`config.mk`:
```
export PLATFORM = asap7
export DESIGN_NAME = fetch_sequencer
export DESIGN_NICKNAME = d
export VERILOG_FILES = /design/src/rtl/fetch_sequencer_pkg.sv /design/src/rtl/fetch_sequencer_group_trim.sv /design/src/rtl/fetch_sequencer.sv
export SDC_FILE = /design/constraint.sdc
export NUM_CORES = 1
export LEC_CHECK = 0
export BUFFER_PORTS_ARGS = -buffer_cell BUFx2_ASAP7_75t_R
export CAP_MARGIN = 20
export CORE_MARGIN = 1.2
export CORE_UTILIZATION = 25
export CORNER = BC
export CTS_CLUSTER_SIZE = 30
export DETAILED_ROUTE_END_ITERATION = 6
export GPL_ROUTABILITY_DRIVEN = 0
export PLACE_DENSITY = 0.44
export SLEW_MARGIN = 5
export SYNTH_ARGS = -nofsm -noshare
export SYNTH_HDL_FRONTEND = slang
export SYNTH_HIERARCHICAL = 1
export SYNTH_MINIMUM_KEEP_SIZE = 0
export SYNTH_SLANG_ARGS = --single-unit
```
`constraint.sdc`:
```
# times in ps, capacitances in fF
create_clock -name clk_i -period 940 [get_ports clk_i]
set_input_delay 188 -clock clk_i [delete_from_list [all_inputs] [get_ports clk_i]]
set_output_delay 188 -clock clk_i [all_outputs]
set_load 2 [all_outputs]
```
`src/rtl/fetch_sequencer_pkg.sv`:
```
// Shared types and defaults for the fetch sequencer and its group trimmer.
package fetch_sequencer_pkg;

  localparam int unsigned AddrWDef     = 32;
  localparam int unsigned InstWDef     = 32;
  localparam int unsigned IssueDef     = 4;
  localparam int unsigned InstBytesDef = 4;

  typedef enum logic [2:0] {
    StIdle,
    StFetch,
    StValid,
    StFlush,
    StHalt
  } fetch_state_e;

  // Width of a count that ranges 0..issue inclusive.
  function automatic int unsigned count_width(int unsigned issue);
    return $clog2(issue + 1);
  endfunction

endpackage

```
`src/rtl/fetch_sequencer_group_trim.sv`:
```
// Combinational trimmer: counts leading nonzero words of a fetch group and zeroes
// every word from the first all-zero word onwards.
module fetch_sequencer_group_trim
  import fetch_sequencer_pkg::*;
#(
  parameter int unsigned InstW = InstWDef,
  parameter int unsigned Issue = IssueDef,
  localparam int unsigned CntW = count_width(Issue)
) (
  input  logic [Issue*InstW-1:0] data_i,
  output logic [Issue*InstW-1:0] words_o,
  output logic [CntW-1:0]        count_o
);

  logic alive;

  // Walk words in address order; the first zero word ends the group.
  always_comb begin
    alive   = 1'b1;
    count_o = '0;
    words_o = '0;
    for (int i = 0; i < int'(Issue); i++) begin
      if (alive && (data_i[i*InstW +: InstW] != '0)) begin
        words_o[i*InstW +: InstW] = data_i[i*InstW +: InstW];
        count_o                   = count_o + CntW'(1);
      end else begin
        alive = 1'b0;
      end
    end
  end

endmodule

```
`src/rtl/fetch_sequencer.sv`:
```
// Fetch sequencer: holds the fetch PC, requests one group per fetch from the
// instruction cache, trims it and hands it to decode. Redirects override all.
module fetch_sequencer
  import fetch_sequencer_pkg::*;
#(
  parameter int unsigned    AddrW     = AddrWDef,
  parameter int unsigned    InstW     = InstWDef,
  parameter int unsigned    Issue     = IssueDef,
  parameter int unsigned    InstBytes = InstBytesDef,
  parameter logic [AddrW-1:0] ResetPc = '0,
  localparam int unsigned   CntW      = count_width(Issue)
) (
  input  logic                   clk_i,
  input  logic                   rst_ni,
  output logic                   ic_req_o,
  output logic [AddrW-1:0]       ic_addr_o,
  input  logic                   ic_ack_i,
  input  logic [Issue*InstW-1:0] ic_data_i,
  output logic                   dec_valid_o,
  input  logic                   dec_ready_i,
  output logic [AddrW-1:0]       dec_pc_o,
  output logic [Issue*InstW-1:0] dec_insts_o,
  output logic [CntW-1:0]        dec_count_o,
  input  logic                   redirect_valid_i,
  input  logic [AddrW-1:0]       redirect_pc_i,
  output logic                   halted_o
);

  fetch_state_e           state_q;
  logic [AddrW-1:0]       pc_q;
  logic                   ic_req_q;
  logic [AddrW-1:0]       ic_addr_q;
  logic                   dec_valid_q;
  logic [AddrW-1:0]       dec_pc_q;
  logic [Issue*InstW-1:0] dec_insts_q;
  logic [CntW-1:0]        dec_count_q;
  logic                   halted_q;

  logic [Issue*InstW-1:0] trim_words;
  logic [CntW-1:0]        trim_count;
  logic [AddrW-1:0]       pc_next;

  fetch_sequencer_group_trim #(
    .InstW (InstW),
    .Issue (Issue)
  ) u_group_trim (
    .data_i  (ic_data_i),
    .words_o (trim_words),
    .count_o (trim_count)
  );

  // Sequential PC after the accepted group; wraps modulo 2^AddrW.
  assign pc_next = pc_q + AddrW'(dec_count_q) * AddrW'(InstBytes);

  // Single state machine; every output is a register updated here.
  always_ff @(posedge clk_i or negedge rst_ni) begin
    if (!rst_ni) begin
      state_q     <= StIdle;
      pc_q        <= ResetPc;
      ic_req_q    <= 1'b0;
      ic_addr_q   <= ResetPc;
      dec_valid_q <= 1'b0;
      dec_pc_q    <= '0;
      dec_insts_q <= '0;
      dec_count_q <= '0;
      halted_q    <= 1'b0;
    end else if (redirect_valid_i) begin
      pc_q        <= redirect_pc_i;
      dec_valid_q <= 1'b0;
      halted_q    <= 1'b0;
      // An unacknowledged request must finish before the address may change.
      if ((state_q == StFetch || state_q == StFlush) && !ic_ack_i) begin
        state_q <= StFlush;
      end else begin
        state_q   <= StFetch;
        ic_req_q  <= 1'b1;
        ic_addr_q <= redirect_pc_i;
      end
    end else begin
      unique case (state_q)
        StIdle: begin
          state_q   <= StFetch;
          ic_req_q  <= 1'b1;
          ic_addr_q <= pc_q;
        end
        StFetch: begin
          if (ic_ack_i) begin
            ic_req_q <= 1'b0;
            if (trim_count != '0) begin
              state_q     <= StValid;
              dec_valid_q <= 1'b1;
              dec_pc_q    <= pc_q;
              dec_insts_q <= trim_words;
              dec_count_q <= trim_count;
            end else begin
              state_q  <= StHalt;
              halted_q <= 1'b1;
            end
          end
        end
        StValid: begin
          if (dec_ready_i) begin
            state_q     <= StFetch;
            dec_valid_q <= 1'b0;
            pc_q        <= pc_next;
            ic_req_q    <= 1'b1;
            ic_addr_q   <= pc_next;
          end
        end
        StFlush: begin
          // Abandoned data is dropped; reissue at the latched redirect target.
          if (ic_ack_i) begin
            state_q   <= StFetch;
            ic_req_q  <= 1'b1;
            ic_addr_q <= pc_q;
          end
        end
        StHalt: begin
          ic_req_q <= 1'b0;
        end
        default: begin
          state_q <= StIdle;
        end
      endcase
    end
  end

  assign ic_req_o    = ic_req_q;
  assign ic_addr_o   = ic_addr_q;
  assign dec_valid_o = dec_valid_q;
  assign dec_pc_o    = dec_pc_q;
  assign dec_insts_o = dec_insts_q;
  assign dec_count_o = dec_count_q;
  assign halted_o    = halted_q;

endmodule

```
## Word-level counts from Yosys, hierarchy flattened

Cells that the tools add are included.

| cells by class | value |
|---|---|
| bitwise operators | 1 |
| equality and inequality tests | 11 |
| muxes and demuxes | 40 |
| add/subtract/negate cells | 4 |
| reduce and logical (&&, ||, !) cells | 26 |

Operators with widths:

| kind | count |
|---|---|
| $mux 32 | 10 |
| $reduce_bool 32->1 | 4 |
| $pmux 32 s3 | 1 |
| $add 32x5->32 | 1 |
| $mux 3 | 8 |
| $mux 1 | 17 |
| $reduce_and 4->1 | 4 |
| $pmux 3 s5 | 1 |
| $ne 3x3->1 const B | 3 |
| $reduce_bool 2->1 | 4 |
| $add 3x1->3 const B | 2 |
| $eq 3x2->1 const B | 2 |
| $ne 2x2->1 const B | 3 |
| $reduce_bool 3->1 | 2 |
| $reduce_bool 6->1 | 1 |
| $pmux 1 s5 | 1 |
| $reduce_and 5->1 | 1 |
| $logic_and 1x1->1 | 4 |
| $reduce_bool 4->1 | 1 |
| $eq 3x1->1 const B | 1 |
| $eq 3x3->1 const B | 1 |
| $logic_not 3->1 | 1 |
| $ne 3x2->1 const B | 1 |
| $reduce_and 3->1 | 1 |
| 7 further kinds | 7 |

| storage, ports and cells | value |
|---|---|
| register bits | 233 |
| output and inout bits | 198 |
| bits of input ports | 165 |
| word-level logic and storage cells | 91 |

## Depth between registers and ports, before layout

Gate-level depths: netlist of the first run.

| depth | value |
|---|---|
| depth after elaboration | 13 |
| gate-level depth with buffers | 15 |
| depth with buffers taken out | 10 |

## Hierarchy

Netlist of the first run, hierarchy kept.

By module, submodules not included:

| module | sequential area each (sq um) | cells an instance | area each (sq um) | times used |
|---|---|---|---|---|
| fetch_sequencer | 88.326 | 1198 | 170.396 | 1 |
| fetch_sequencer_group_trim | 0.000 | 185 | 16.446 | 1 |

## Worst setup path after synthesis of the first run

OpenSTA, ideal clock, no wires.

| timing path | value |
|---|---|
| kind | input to register |
| start | input ic_data_i[56] |
| end | register dec_pc_q[6] (netlist: dec_pc_o[6]) |
| arrival | 490.8 ps |
| required time | 925.3 ps |
| setup time | 14.7 ps |
| stages | 14 |
| buffers on the path | 5 |
| setup slack | 434.5 ps |
| path through | OR4x1 > OR5x1 > OR4x1 > AND4x2 > BUFx6f > BUFx6f > AOI211x1 > OR3x1 > AND4x1 > BUFx2 > AND2x2 > BUFx2 > BUFx2 > OA21x2 |

| on the way | value |
|---|---|
| longest elaborated chain between the ends | 9 |
| elaborated cells on any way between the ends | 13 |
| those cells by class | add/sub: 2; mux: 5; reduce/logical: 6 |

RTL lines:

| element | line | RTL |
|---|---|---|
| from (decl) | fetch_sequencer.sv:18 | `input logic [Issue*InstW-1:0] ic_data_i,` |
| $reduce_bool 32->1 (*) | fetch_sequencer_group_trim.sv:23 | `if (alive && (data_i[i*InstW +: InstW] != '0)) begin` |
| $logic_and 1x1->1 (*) | fetch_sequencer_group_trim.sv:23 |  |
| $mux 3 / $mux 1 (equally long branches) | fetch_sequencer_group_trim.sv:23 |  |
| $add 3x1->3 / $logic_and 1x1->1 (equally long branches) | fetch_sequencer_group_trim.sv:25, fetch_sequencer_group_trim.sv:23 |  |
| $mux 3 / $mux 1 (equally long branches) | fetch_sequencer_group_trim.sv:23 |  |
| $add 3x1->3 / $logic_and 1x1->1 (equally long branches) | fetch_sequencer_group_trim.sv:25, fetch_sequencer_group_trim.sv:23 |  |
| $mux 3 (*) | fetch_sequencer_group_trim.sv:23 |  |
| net trim_count[2] | fetch_sequencer.sv:40 | `logic [CntW-1:0] trim_count;` |
| $reduce_bool 3->1 (*) | fetch_sequencer.sv:89 | `if (trim_count != '0) begin` |
| $reduce_and 4->1 (no source line) (*) | n/a |  |
| to (signal assigned) | fetch_sequencer.sv:92 | `dec_pc_q <= pc_q;` |
| to (decl) | fetch_sequencer.sv:34 | `logic [AddrW-1:0] dec_pc_q;` |

Mark *: on every way through the listed nets, which the timed path passes. The rest lies on a longest branch.
A chain may end at the register's enable or synchronous reset.

## Worst setup path after layout of the first run

| timing path | value |
|---|---|
| start | input ic_data_i[36] |
| end | register dec_insts_q[15] (netlist: dec_insts_o[15]) |

| on the way | value |
|---|---|
| longest elaborated chain between the ends | 9 |
| elaborated cells on any way between the ends | 13 |
| those cells by class | add/sub: 2; mux: 5; reduce/logical: 6 |

RTL lines:

| element | line | RTL |
|---|---|---|
| $reduce_bool 32->1 (*) | fetch_sequencer_group_trim.sv:23 |  |
| $logic_and 1x1->1 (*) | fetch_sequencer_group_trim.sv:23 |  |
| $mux 3 / $mux 1 (equally long branches) | fetch_sequencer_group_trim.sv:23 |  |
| $add 3x1->3 / $logic_and 1x1->1 (equally long branches) | fetch_sequencer_group_trim.sv:25, fetch_sequencer_group_trim.sv:23 |  |
| $mux 3 / $mux 1 (equally long branches) | fetch_sequencer_group_trim.sv:23 |  |
| $add 3x1->3 / $logic_and 1x1->1 (equally long branches) | fetch_sequencer_group_trim.sv:25, fetch_sequencer_group_trim.sv:23 |  |
| $mux 3 (*) | fetch_sequencer_group_trim.sv:23 |  |
| net trim_count[2] | fetch_sequencer.sv:40 |  |
| $reduce_bool 3->1 (*) | fetch_sequencer.sv:89 |  |
| $reduce_and 4->1 (no source line) (*) | n/a |  |
| to (signal assigned) | fetch_sequencer.sv:93 | `dec_insts_q <= trim_words;` |
| to (decl) | fetch_sequencer.sv:35 | `logic [Issue*InstW-1:0] dec_insts_q;` |

Marks and branches as above.

==> impl_metrics.csv, run 1 <==
group,metric,value,unit
status,status,"finished, final reports clean",
logic_synthesis,postSynthAreaPerCell,0.135,um2
sta,finClkSkew,7.34,ps
clocking,cts_sinks,233,
sta,min_period_over_period,0.652,
pwr,leakage,111,nW
global_route,grt_overflow,0,
clocking,clkLatencyLatePin,67,ps
logic_synthesis,ys.flop_type,"DFFASRHQNx1",
die,dieArea,884,um2
logic_synthesis,synth_cells,1383,
finish,post-route-util,0.310,
placement,placed_cell_area,222,um2
pwr,swShare,0.334,
clocking,clockBufferDepth,3,
sta,tightest_slew,292,ps
logic_synthesis,synth_area,187,um2
detailed_routing,first_pass_iters,4,
logic_synthesis,synth_most_common_cell,"DFFASRHQNx1",
worst_setup_path,critPathMaxFanout,73,
detailed_routing,dr_wl_m4,603,um
logic_synthesis,yosysSeqAreaShare,0.473,
detailed_routing,route.m3.wl,2.55,mm
finish,drive_gt1_frac,0.325,
logic_synthesis,yosys_warnings,33,
clocking,post-cts-setup-buffer-count,0,
worst_setup_path,end_kind,"flop",
detailed_routing,drcViolationCount,0,
sta,slew_violations,0,
logic_synthesis,synth_top_area_frac,0.473,
detailed_routing,drt_iter0_drc,323,
global_route,grt_pass1_vias,13300,
die,ioPinCount,363,
global_route,grt_usage,0.0738,
clocking,cts_hold_buf,0,
die,die_h,29.7,um
clocking,cts_buffers,16,
sta,max_freq,1630,MHz
finish,diodes,0,
pwr,switching_power,435,uW
clocking,cts-resized-gates,0,
finish,area_growth,22.3,%
logic_synthesis,synth-seq-cells,233,
die,coreArea,736,um2
pwr,combinationalPowerShare,0.353,
detailed_routing,wl_m2,2.30,mm
pwr,power_frac_seq,0.390,
sta,min_period,613,ps
die,row_count,100,
placement,place_ws,279,ps
logic_synthesis,synthTopCellsByArea,"DFFASRHQNx1 47%, AND3x1 8.4%, AO21x1 7.2%",
pwr,total_power,1.30,mW
worst_setup_path,worstSetupPathType,"primary input to flop",
sta,setup_viol,0,
finish,finalInstanceArea,229,um2
detailed_routing,wire_per_inst,2.66,um
global_route,grt_max_degree,133,
clocking,cts_htree_levels,1,
pwr,clockPowerShare,0.257,
die,initial_core_util,0.254,
pwr,ir_drop,2270,uV
sta,setup_tns,0,ps
logic_synthesis,synthArstFlopShare,1.00,
placement,port_buffers,362,
clocking,clkTransAtPathRegs,12,ps
pwr,internal_power,865,uW
sta,slew_headroom,0.0873,
logic_synthesis,synth_cell_types,37,
worst_setup_path,cp-start-kind,"primary input",
job,maxCapViolations,0,
detailed_routing,num_vias,14500,
die,die_w,29.7,um
clocking,cts_tree,"built",
logic_synthesis,yosysTopAreaCell,"DFFASRHQNx1",
sta,grt_setup_unrepaired,"no",
sta,report.final.hold_viol_count,0,
finish,fin_nets,2032,
worst_hold_path,hp-class,"flop to flop",
global_route,grt_pass1_wl,8.31,mm
detailed_routing,via_per_inst,6.83,
worst_setup_path,required,999,ps
sta,final.setup.worst_slack,327,ps
placement,hpwlAfterDp,4.12,mm
logic_synthesis,synth_commonest_cells,"233 x DFFASRHQNx1, 212 x INVx1, 180 x AND3x1, 154 x AO21x1, 137 x BUFx2",
detailed_routing,wl,5.66,mm
worst_setup_path,arrival,672,ps
detailed_routing,ant_nets,0,
clocking,cts_root_buffer,"BUFx8",
pwr,powerDensity,5690,nW/um2
-- power by group through the flow --
stage	logic (mW)	registers, mW	clock network [mW]
6_report	0.459	0.507	0.334
3_5_place_dp	0.464	0.514	0
5_1_grt	0.487	0.511	0.352
2_1_floorplan	0.302	0.502	0
3_3_place_gp	0.464	0.514	0
4_1_cts	0.466	0.507	0.341
-- worst paths after layout --
check,slack (ps),endpoint,cells after the start,from
setup / recovery,327,dec_insts_o[15],12,ic_data_i[36]
hold / removal,39,ic_addr_o[30],1,ic_addr_o[30]
setup reg to reg,609,dec_insts_o[15],6,state_q[0]
hold reg to reg,39,ic_addr_o[30],1,ic_addr_o[30]
max in group asynchronous,627,dec_insts_o[41],2,rst_ni
min in group asynchronous,136,dec_pc_o[8],1,rst_ni
-- through the flow --
| stage | hold slack, ps | cells |
|---|---|---|
| after CTS | 39.4 | 2123 |
| final | 38.9 | 2124 |
| after floorplan | 37.2 | 1615 |
| after detailed placement | 39.2 | 2098 |
| after global placement | 38.8 | 2097 |
| after global routing | 40.3 | 2124 |
-- cells by family (layout without fill, tap and decap cells) --
group                      count (synthesis)  count (layout)  synth area share
other                                      1             233          0.000234
buffers and inverters                    354             612             0.107
and+or+nand+nor                          456             456             0.221
adders and majority gates                  2               2           0.00179
DFF                                      233             233             0.473
xor gates and xnor gates                  39              39            0.0336
AOI/OAI and AO/OA                        298             298             0.164
-- flip-flops by register name, summed over array words and instances (netlist names) --
name,flops
dec_valid_o,1
ic_req_o,1
ic_addr_o,32
pc_q,32
dec_count_o,3
dec_insts_o,128
state_q,3
halted_o,1
dec_pc_o,32
-- area by class of cell --
cell class / instances / area [um2]
Clock buffer: 23 / 6.30
Clock inverter: 2 / 0.190
Fill cell: 3680 / 508
Inverter: 212 / 9.30
Multi-Input combinational cell: 795 / 78.6
Sequential cell: 233 / 88.3
Tap cell: 251 / 7.32
Tie cell: 233 / 10.2
Timing Repair Buffer: 375 / 28.3
-- worst max-delay path, stage by stage --
cell and delay (ps):
BUFx2 12, OR4x1 26, OR5x1 34, OR4x1 69, BUFx3 43, AND4x2 44
AOI211x1 23, OR3x1 20, AND4x2 34, NAND2x2 58, BUFx6f 43, AO21x1 29
-- placed cells by master (no fill, tap or decap), drive strengths merged, types with 10 or more instances in the layout --
cell / instances
AO221: 10
AO21: 154
AND3: 180
AND2: 71
OA21: 48
INV: 214
DFFASRHQN: 233
OR2: 19
OR3: 30
NAND2: 69
OAI21: 31
NOR2: 23
BUF: 398
XNOR2: 27
OR5: 21
XOR2: 12
OA211: 22
OR4: 36
AOI21: 13
TIEHI: 233
-- layer usage --
metal / GRT usage / part of all wire
M3: 0.141 / 0.45
M2: 0.170 / 0.41
M5: 0.0159 / 0.035
M7: 0 / 0
M4: 0.0367 / 0.11
M6: 0 / 0
(Power assumes the default switching activity.)
==> run 2, diff against run 1 <==
clock period = 570 ps   (was 940 ps; I/O delays follow)
==> impl_metrics.csv, run 2 (synthesis results as in run 1) <==
group,metric,value,unit
worst_hold_path,hp-start,"ic_addr_o[2]",
pwr,internal_power,1.43,mW
detailed_routing,drcViolationCount,0,
worst_setup_path,required,619,ps
placement,port_buffers,362,
detailed_routing,ant_nets,0,
finish,largest_register_ff_count,128,
sta,final.setup.worst_slack,115,ps
clocking,cts_tree,"built",
finish,diodes,0,
pwr,clockPowerShare,0.258,
finish,fin_nets,2035,
sta,min_period_over_period,0.798,
finish,n_fill_cell,3672,
pwr,swShare,0.335,
clocking,cts_buffers,16,
die,initial_core_util,0.254,
worst_setup_path,reg2reg_slack,245,ps
global_route,grt_max_degree,133,
sta,min_period,455,ps
die,dieArea,884,um2
finish,final_cell_mix,"361 x BUFx2, 233 x DFFASRHQNx1, 233 x TIEHIx1, 211 x INVx1, 180 x AND3x1",
worst_setup_path,critPathMaxFanout,131,
global_route,grt_overflow,0,
clocking,cts_root_buffer,"BUFx8",
pwr,power_frac_seq,0.390,
sta,grt_setup_unrepaired,"no",
sta,tightest_slew,267,ps
die,die_h,29.7,um
sta,finClkSkew,5.80,ps
clocking,clkLatencyLatePin,66,ps
sta,slew_headroom,0.167,
clocking,cts-resized-gates,0,
worst_setup_path,r2r-end,"dec_insts_o[118]",
worst_setup_path,path_buf_inv,2,
status,status,"finished, final reports clean",
global_route,grt_pass1_vias,13400,
worst_setup_path,cpMaxStageDelayCell,"OR4x1",
sta,setup_viol,0,
pwr,switching_power,719,uW
worst_setup_path,cp-start-kind,"primary input",
finish,area_growth,22.6,%
finish,layout_commonest_cell,"BUFx2",
pwr,combinationalPowerShare,0.352,
pwr,powerDensity,9360,nW/um2
global_route,grt_usage,0.0741,
worst_setup_path,rr_worst_depth,6,
worst_setup_path,worstSetupPathType,"primary input to flop",
pwr,leakage,111,nW
clocking,cts_sinks,233,
clocking,cts_htree_levels,1,
detailed_routing,via_per_inst,6.77,
detailed_routing,num_vias,14400,
finish,multiInputGateArea,78.6,um2
detailed_routing,wl,5.70,mm
job,maxCapViolations,0,
pwr,ir_drop,3850,uV
sta,slew_violations,0,
clocking,clockBufferDepth,3,
global_route,grt_pass1_wl,8.34,mm
finish,area.sequential,88.3,um2
sta,max_freq,2200,MHz
placement,place_ws,79.2,ps
worst_setup_path,path_cells,"BUFx2 > OR4x1 > OR5x1 > OR4x1 > AND4x2 > AOI211x1 > OR3x1 > AND4x2 > BUFx6f > AND3x1 > AO21x1",
worst_setup_path,end_kind,"flop",
worst_hold_path,hold_path_depth,1,
placement,hpwlAfterDp,4.12,mm
die,row_count,100,
worst_hold_path,hold_end,"ic_addr_o[2]",
die,coreArea,736,um2
detailed_routing,drt_iter0_drc,324,
sta,setup_tns,0,ps
detailed_routing,wire_per_inst,2.68,um
die,ioPinCount,363,
worst_hold_path,hp-class,"flop to flop",
clocking,cts_hold_buf,0,
clocking,post-cts-setup-buffer-count,0,
sta,hold_slack,39.2,ps
die,die_w,29.7,um
worst_setup_path,cp_top_family,"simple AND/OR/NAND/NOR gates",
worst_setup_path,cp_slowest_stage_delay,39,ps
clocking,clkTransAtPathRegs,14,ps
worst_setup_path,arrival,504,ps
sta,report.final.hold_viol_count,0,
worst_setup_path,r2r_start,"state_q[0]",
detailed_routing,first_pass_iters,4,
finish,drive_gt1_frac,0.326,
run 2: changes by cell type in the layout (fill, tap and decap cells not counted):
| cell | delta |
|---|---|
| CKINVDCx6p67 | +1 |
| INVx3 | +2 |
| BUFx16f | -1 |
| INVx4 | -1 |
| BUFx8 | +1 |
| BUFx3 | +2 |
| BUFx6f | +2 |
| BUFx12 | -1 |
run 2: worst max-delay path by stage:
stage                  start          endpoint  cells past startpoint
6_report       ic_data_i[25]  dec_insts_o[118]                     11
5_1_grt        ic_data_i[25]  dec_insts_o[115]                     11
4_1_cts        ic_data_i[25]   dec_insts_o[29]                     11
3_5_place_dp   ic_data_i[25]   dec_insts_o[16]                     11
3_3_place_gp   ic_data_i[25]   dec_insts_o[11]                     11
2_1_floorplan  ic_data_i[56]       dec_pc_o[6]                     14
run 2: worst register-to-register path, stage by stage (launching register included):
cell and delay [ps]:
DFFASRHQNx1 67, INVx1 35, AND2x2 23, AND4x2 34
BUFx6f 27, AND3x1 113, AO21x1 13
run 2: power groups by stage:
stage | Clock, mW | Combinational, mW | Sequential [mW]
2_1_floorplan | 0 | 0.498 | 0.828
3_3_place_gp | 0 | 0.763 | 0.848
3_5_place_dp | 0 | 0.764 | 0.848
4_1_cts | 0.568 | 0.766 | 0.837
5_1_grt | 0.585 | 0.800 | 0.845
6_report | 0.553 | 0.755 | 0.837
run 2: layout make-up:
| class | instances | share of cell area |
|---|---|---|
| timing repair buffer | 378 | 0.124 |
| tie | 233 | 0.0445 |
| sequential | 233 | 0.386 |
| multi-input combinational | 795 | 0.343 |
| clock inverter | 4 | 0.00261 |
| inverter | 212 | 0.0406 |
| clock buffer | 23 | 0.0272 |
| tap | 251 | 0.0320 |
run 2: per-stage QoR:
step	std cells	instance area, um2	utilization	total power [mW]
4_1_cts	2128	229	0.311	2.17
2_1_floorplan	1615	197	-	1.33
6_report	2129	229	0.311	2.15
3_5_place_dp	2101	222	0.301	1.61
3_3_place_gp	2101	222	0.301	1.61
5_1_grt	2129	229	0.311	2.23
run 2: metal layers:
layer,vias up,wire [um],GRT usage
M7,-,0,0
M6,0,0,0
M5,4,205,0.0176
M4,186,617,0.0372
M3,799,2550,0.140
M2,8173,2320,0.171
M1,5259,-,-
==> run 3, diff against run 2 <==
PLACE_DENSITY = 0.46   (was 0.44)
clock period = 400 ps   (was 570 ps; I/O delays follow)
==> impl_metrics.csv, run 3 (synthesis results as in run 1) <==
group,metric,value,unit
status,status,"finished, final reports clean",
clocking,cts-resized-gates,0,
pwr,powerDensity,12800,nW/um2
global_route,grt_pass1_wl,8.33,mm
sta,slew_headroom,0.150,
global_route,grt_pass1_vias,13400,
detailed_routing,drcViolationCount,0,
global_route,grt_overflow,0,
finish,layout_commonest_cell,"BUFx2",
pwr,ir_drop,6190,uV
die,row_count,100,
finish,largest_register_ff_count,128,
worst_setup_path,critPathMaxFanout,64,
clocking,cts_buffers,15,
clocking,cts_sinks,233,
die,initial_core_util,0.254,
clocking,cts_root_buffer,"BUFx8",
sta,grt_setup_unrepaired,"no",
clocking,clkTransAtPathRegs,13,ps
detailed_routing,num_vias,14400,
worst_setup_path,arrival,379,ps
die,dieArea,884,um2
worst_setup_path,required,448,ps
global_route,grt_usage,0.0741,
worst_setup_path,path_cells,"BUFx2 > OR4x1 > OR5x1 > OR4x1 > AND4x2 > AOI211x1 > OR3x1 > AND4x2 > BUFx24 > AND3x1 > AO21x1",
clocking,clkLatencyLatePin,65,ps
worst_setup_path,rr_worst_depth,6,
finish,layout.cells.non_filler,2142,
finish,diodes,0,
global_route,grt_max_degree,132,
placement,place_ws,9.43,ps
detailed_routing,via_per_inst,6.74,
placement,dpl.cell_count,2118,
finish,fin_nets,2052,
sta,tightest_slew,272,ps
sta,slew_violations,0,
finish,final_cell_mix,"365 x BUFx2, 233 x DFFASRHQNx1, 233 x TIEHIx1, 211 x INVx1, 180 x AND3x1",
worst_setup_path,worstSetupPathType,"primary input to flop",
die,coreArea,736,um2
placement,hpwlAfterDp,4.25,mm
pwr,leakage,113,nW
worst_setup_path,cpMaxStageDelayCell,"OR4x1",
job,maxCapViolations,0,
placement,port_buffers,362,
detailed_routing,wl,5.67,mm
detailed_routing,ant_nets,0,
detailed_routing,wl_m2,2.28,mm
finish,area_growth,23.0,%
worst_hold_path,hp-class,"primary input to async pin",
die,die_h,29.7,um
finish,drive_gt1_frac,0.331,
sta,final.setup.worst_slack,69.6,ps
detailed_routing,first_pass_iters,4,
die,ioPinCount,363,
worst_setup_path,end_kind,"flop",
detailed_routing,wire_per_inst,2.65,um
detailed_routing,route.m3.wl,2.52,mm
sta,min_period_over_period,0.826,
clocking,post-cts-setup-buffer-count,0,
worst_setup_path,cp-start-kind,"primary input",
die,die_w,29.7,um
sta,max_freq,3030,MHz
detailed_routing,drt_iter0_drc,348,
sta,report.final.hold_viol_count,0,
detailed_routing,dr_wl_m4,634,um
worst_setup_path,cp_slowest_stage_delay,37,ps
sta,setup_tns,0,ps
sta,finClkSkew,5.79,ps
sta,min_period,330,ps
clocking,cts_tree,"built",
clocking,cts_htree_levels,1,
clocking,clockBufferDepth,3,
sta,setup_viol,0,
clocking,cts_hold_buf,0,
-- run 3: metrics by stage --
step	hold WS (ps)	total power, mW	instance area [um2]	utilization
after global placement	39.2	2.31	224	0.304
after floorplan	37.2	1.89	197	-
after CTS	22.9	2.98	229	0.311
final	24.5	2.95	230	0.312
after global routing	18.2	3.07	230	0.312
after detailed placement	38.9	2.31	224	0.304
-- run 3: worst paths after layout --
kind                                  start  slack (ps)         endpoint
max in group asynchronous            rst_ni         270  dec_insts_o[27]
hold reg to reg               ic_addr_o[30]          39    ic_addr_o[30]
setup / recovery              ic_data_i[36]          70  dec_insts_o[22]
hold / removal                       rst_ni          25         pc_q[14]
min in group clk_i         redirect_pc_i[0]          28          pc_q[0]
setup reg to reg                 state_q[0]          90    ic_addr_o[23]
-- run 3: worst max-delay path: cells and delay by family --
kind / cells / cell delay (ps)
compound gates: 2 / 27
buf+inv: 2 / 37
simple gates: 7 / 201
-- run 3: area by class of cell --
| cell class | count | area, um2 |
|---|---|---|
| fill | 3665 | 506 |
| sequential | 233 | 88.3 |
| multi-input combinational | 795 | 78.6 |
| timing repair buffer | 396 | 31.0 |
| tie | 233 | 10.2 |
| inverter | 212 | 9.30 |
| tap | 251 | 7.32 |
| clock buffer | 21 | 5.07 |
| clock inverter | 1 | 0.0729 |
-- run 3: power breakdown --
part           internal (mW)  switching (mW)
Sequential              1.08           0.106
Combinational          0.509           0.578
Clock                  0.349           0.319
Total                   1.94            1.00
-- run 3: metal layers --
| layer | track usage | share of wire |
|---|---|---|
| M7 | 0 | 0 |
| M3 | 0.139 | 0.44 |
| M4 | 0.0373 | 0.11 |
| M6 | 0.000684 | 0.00088 |
| M5 | 0.0192 | 0.041 |
| M2 | 0.169 | 0.40 |
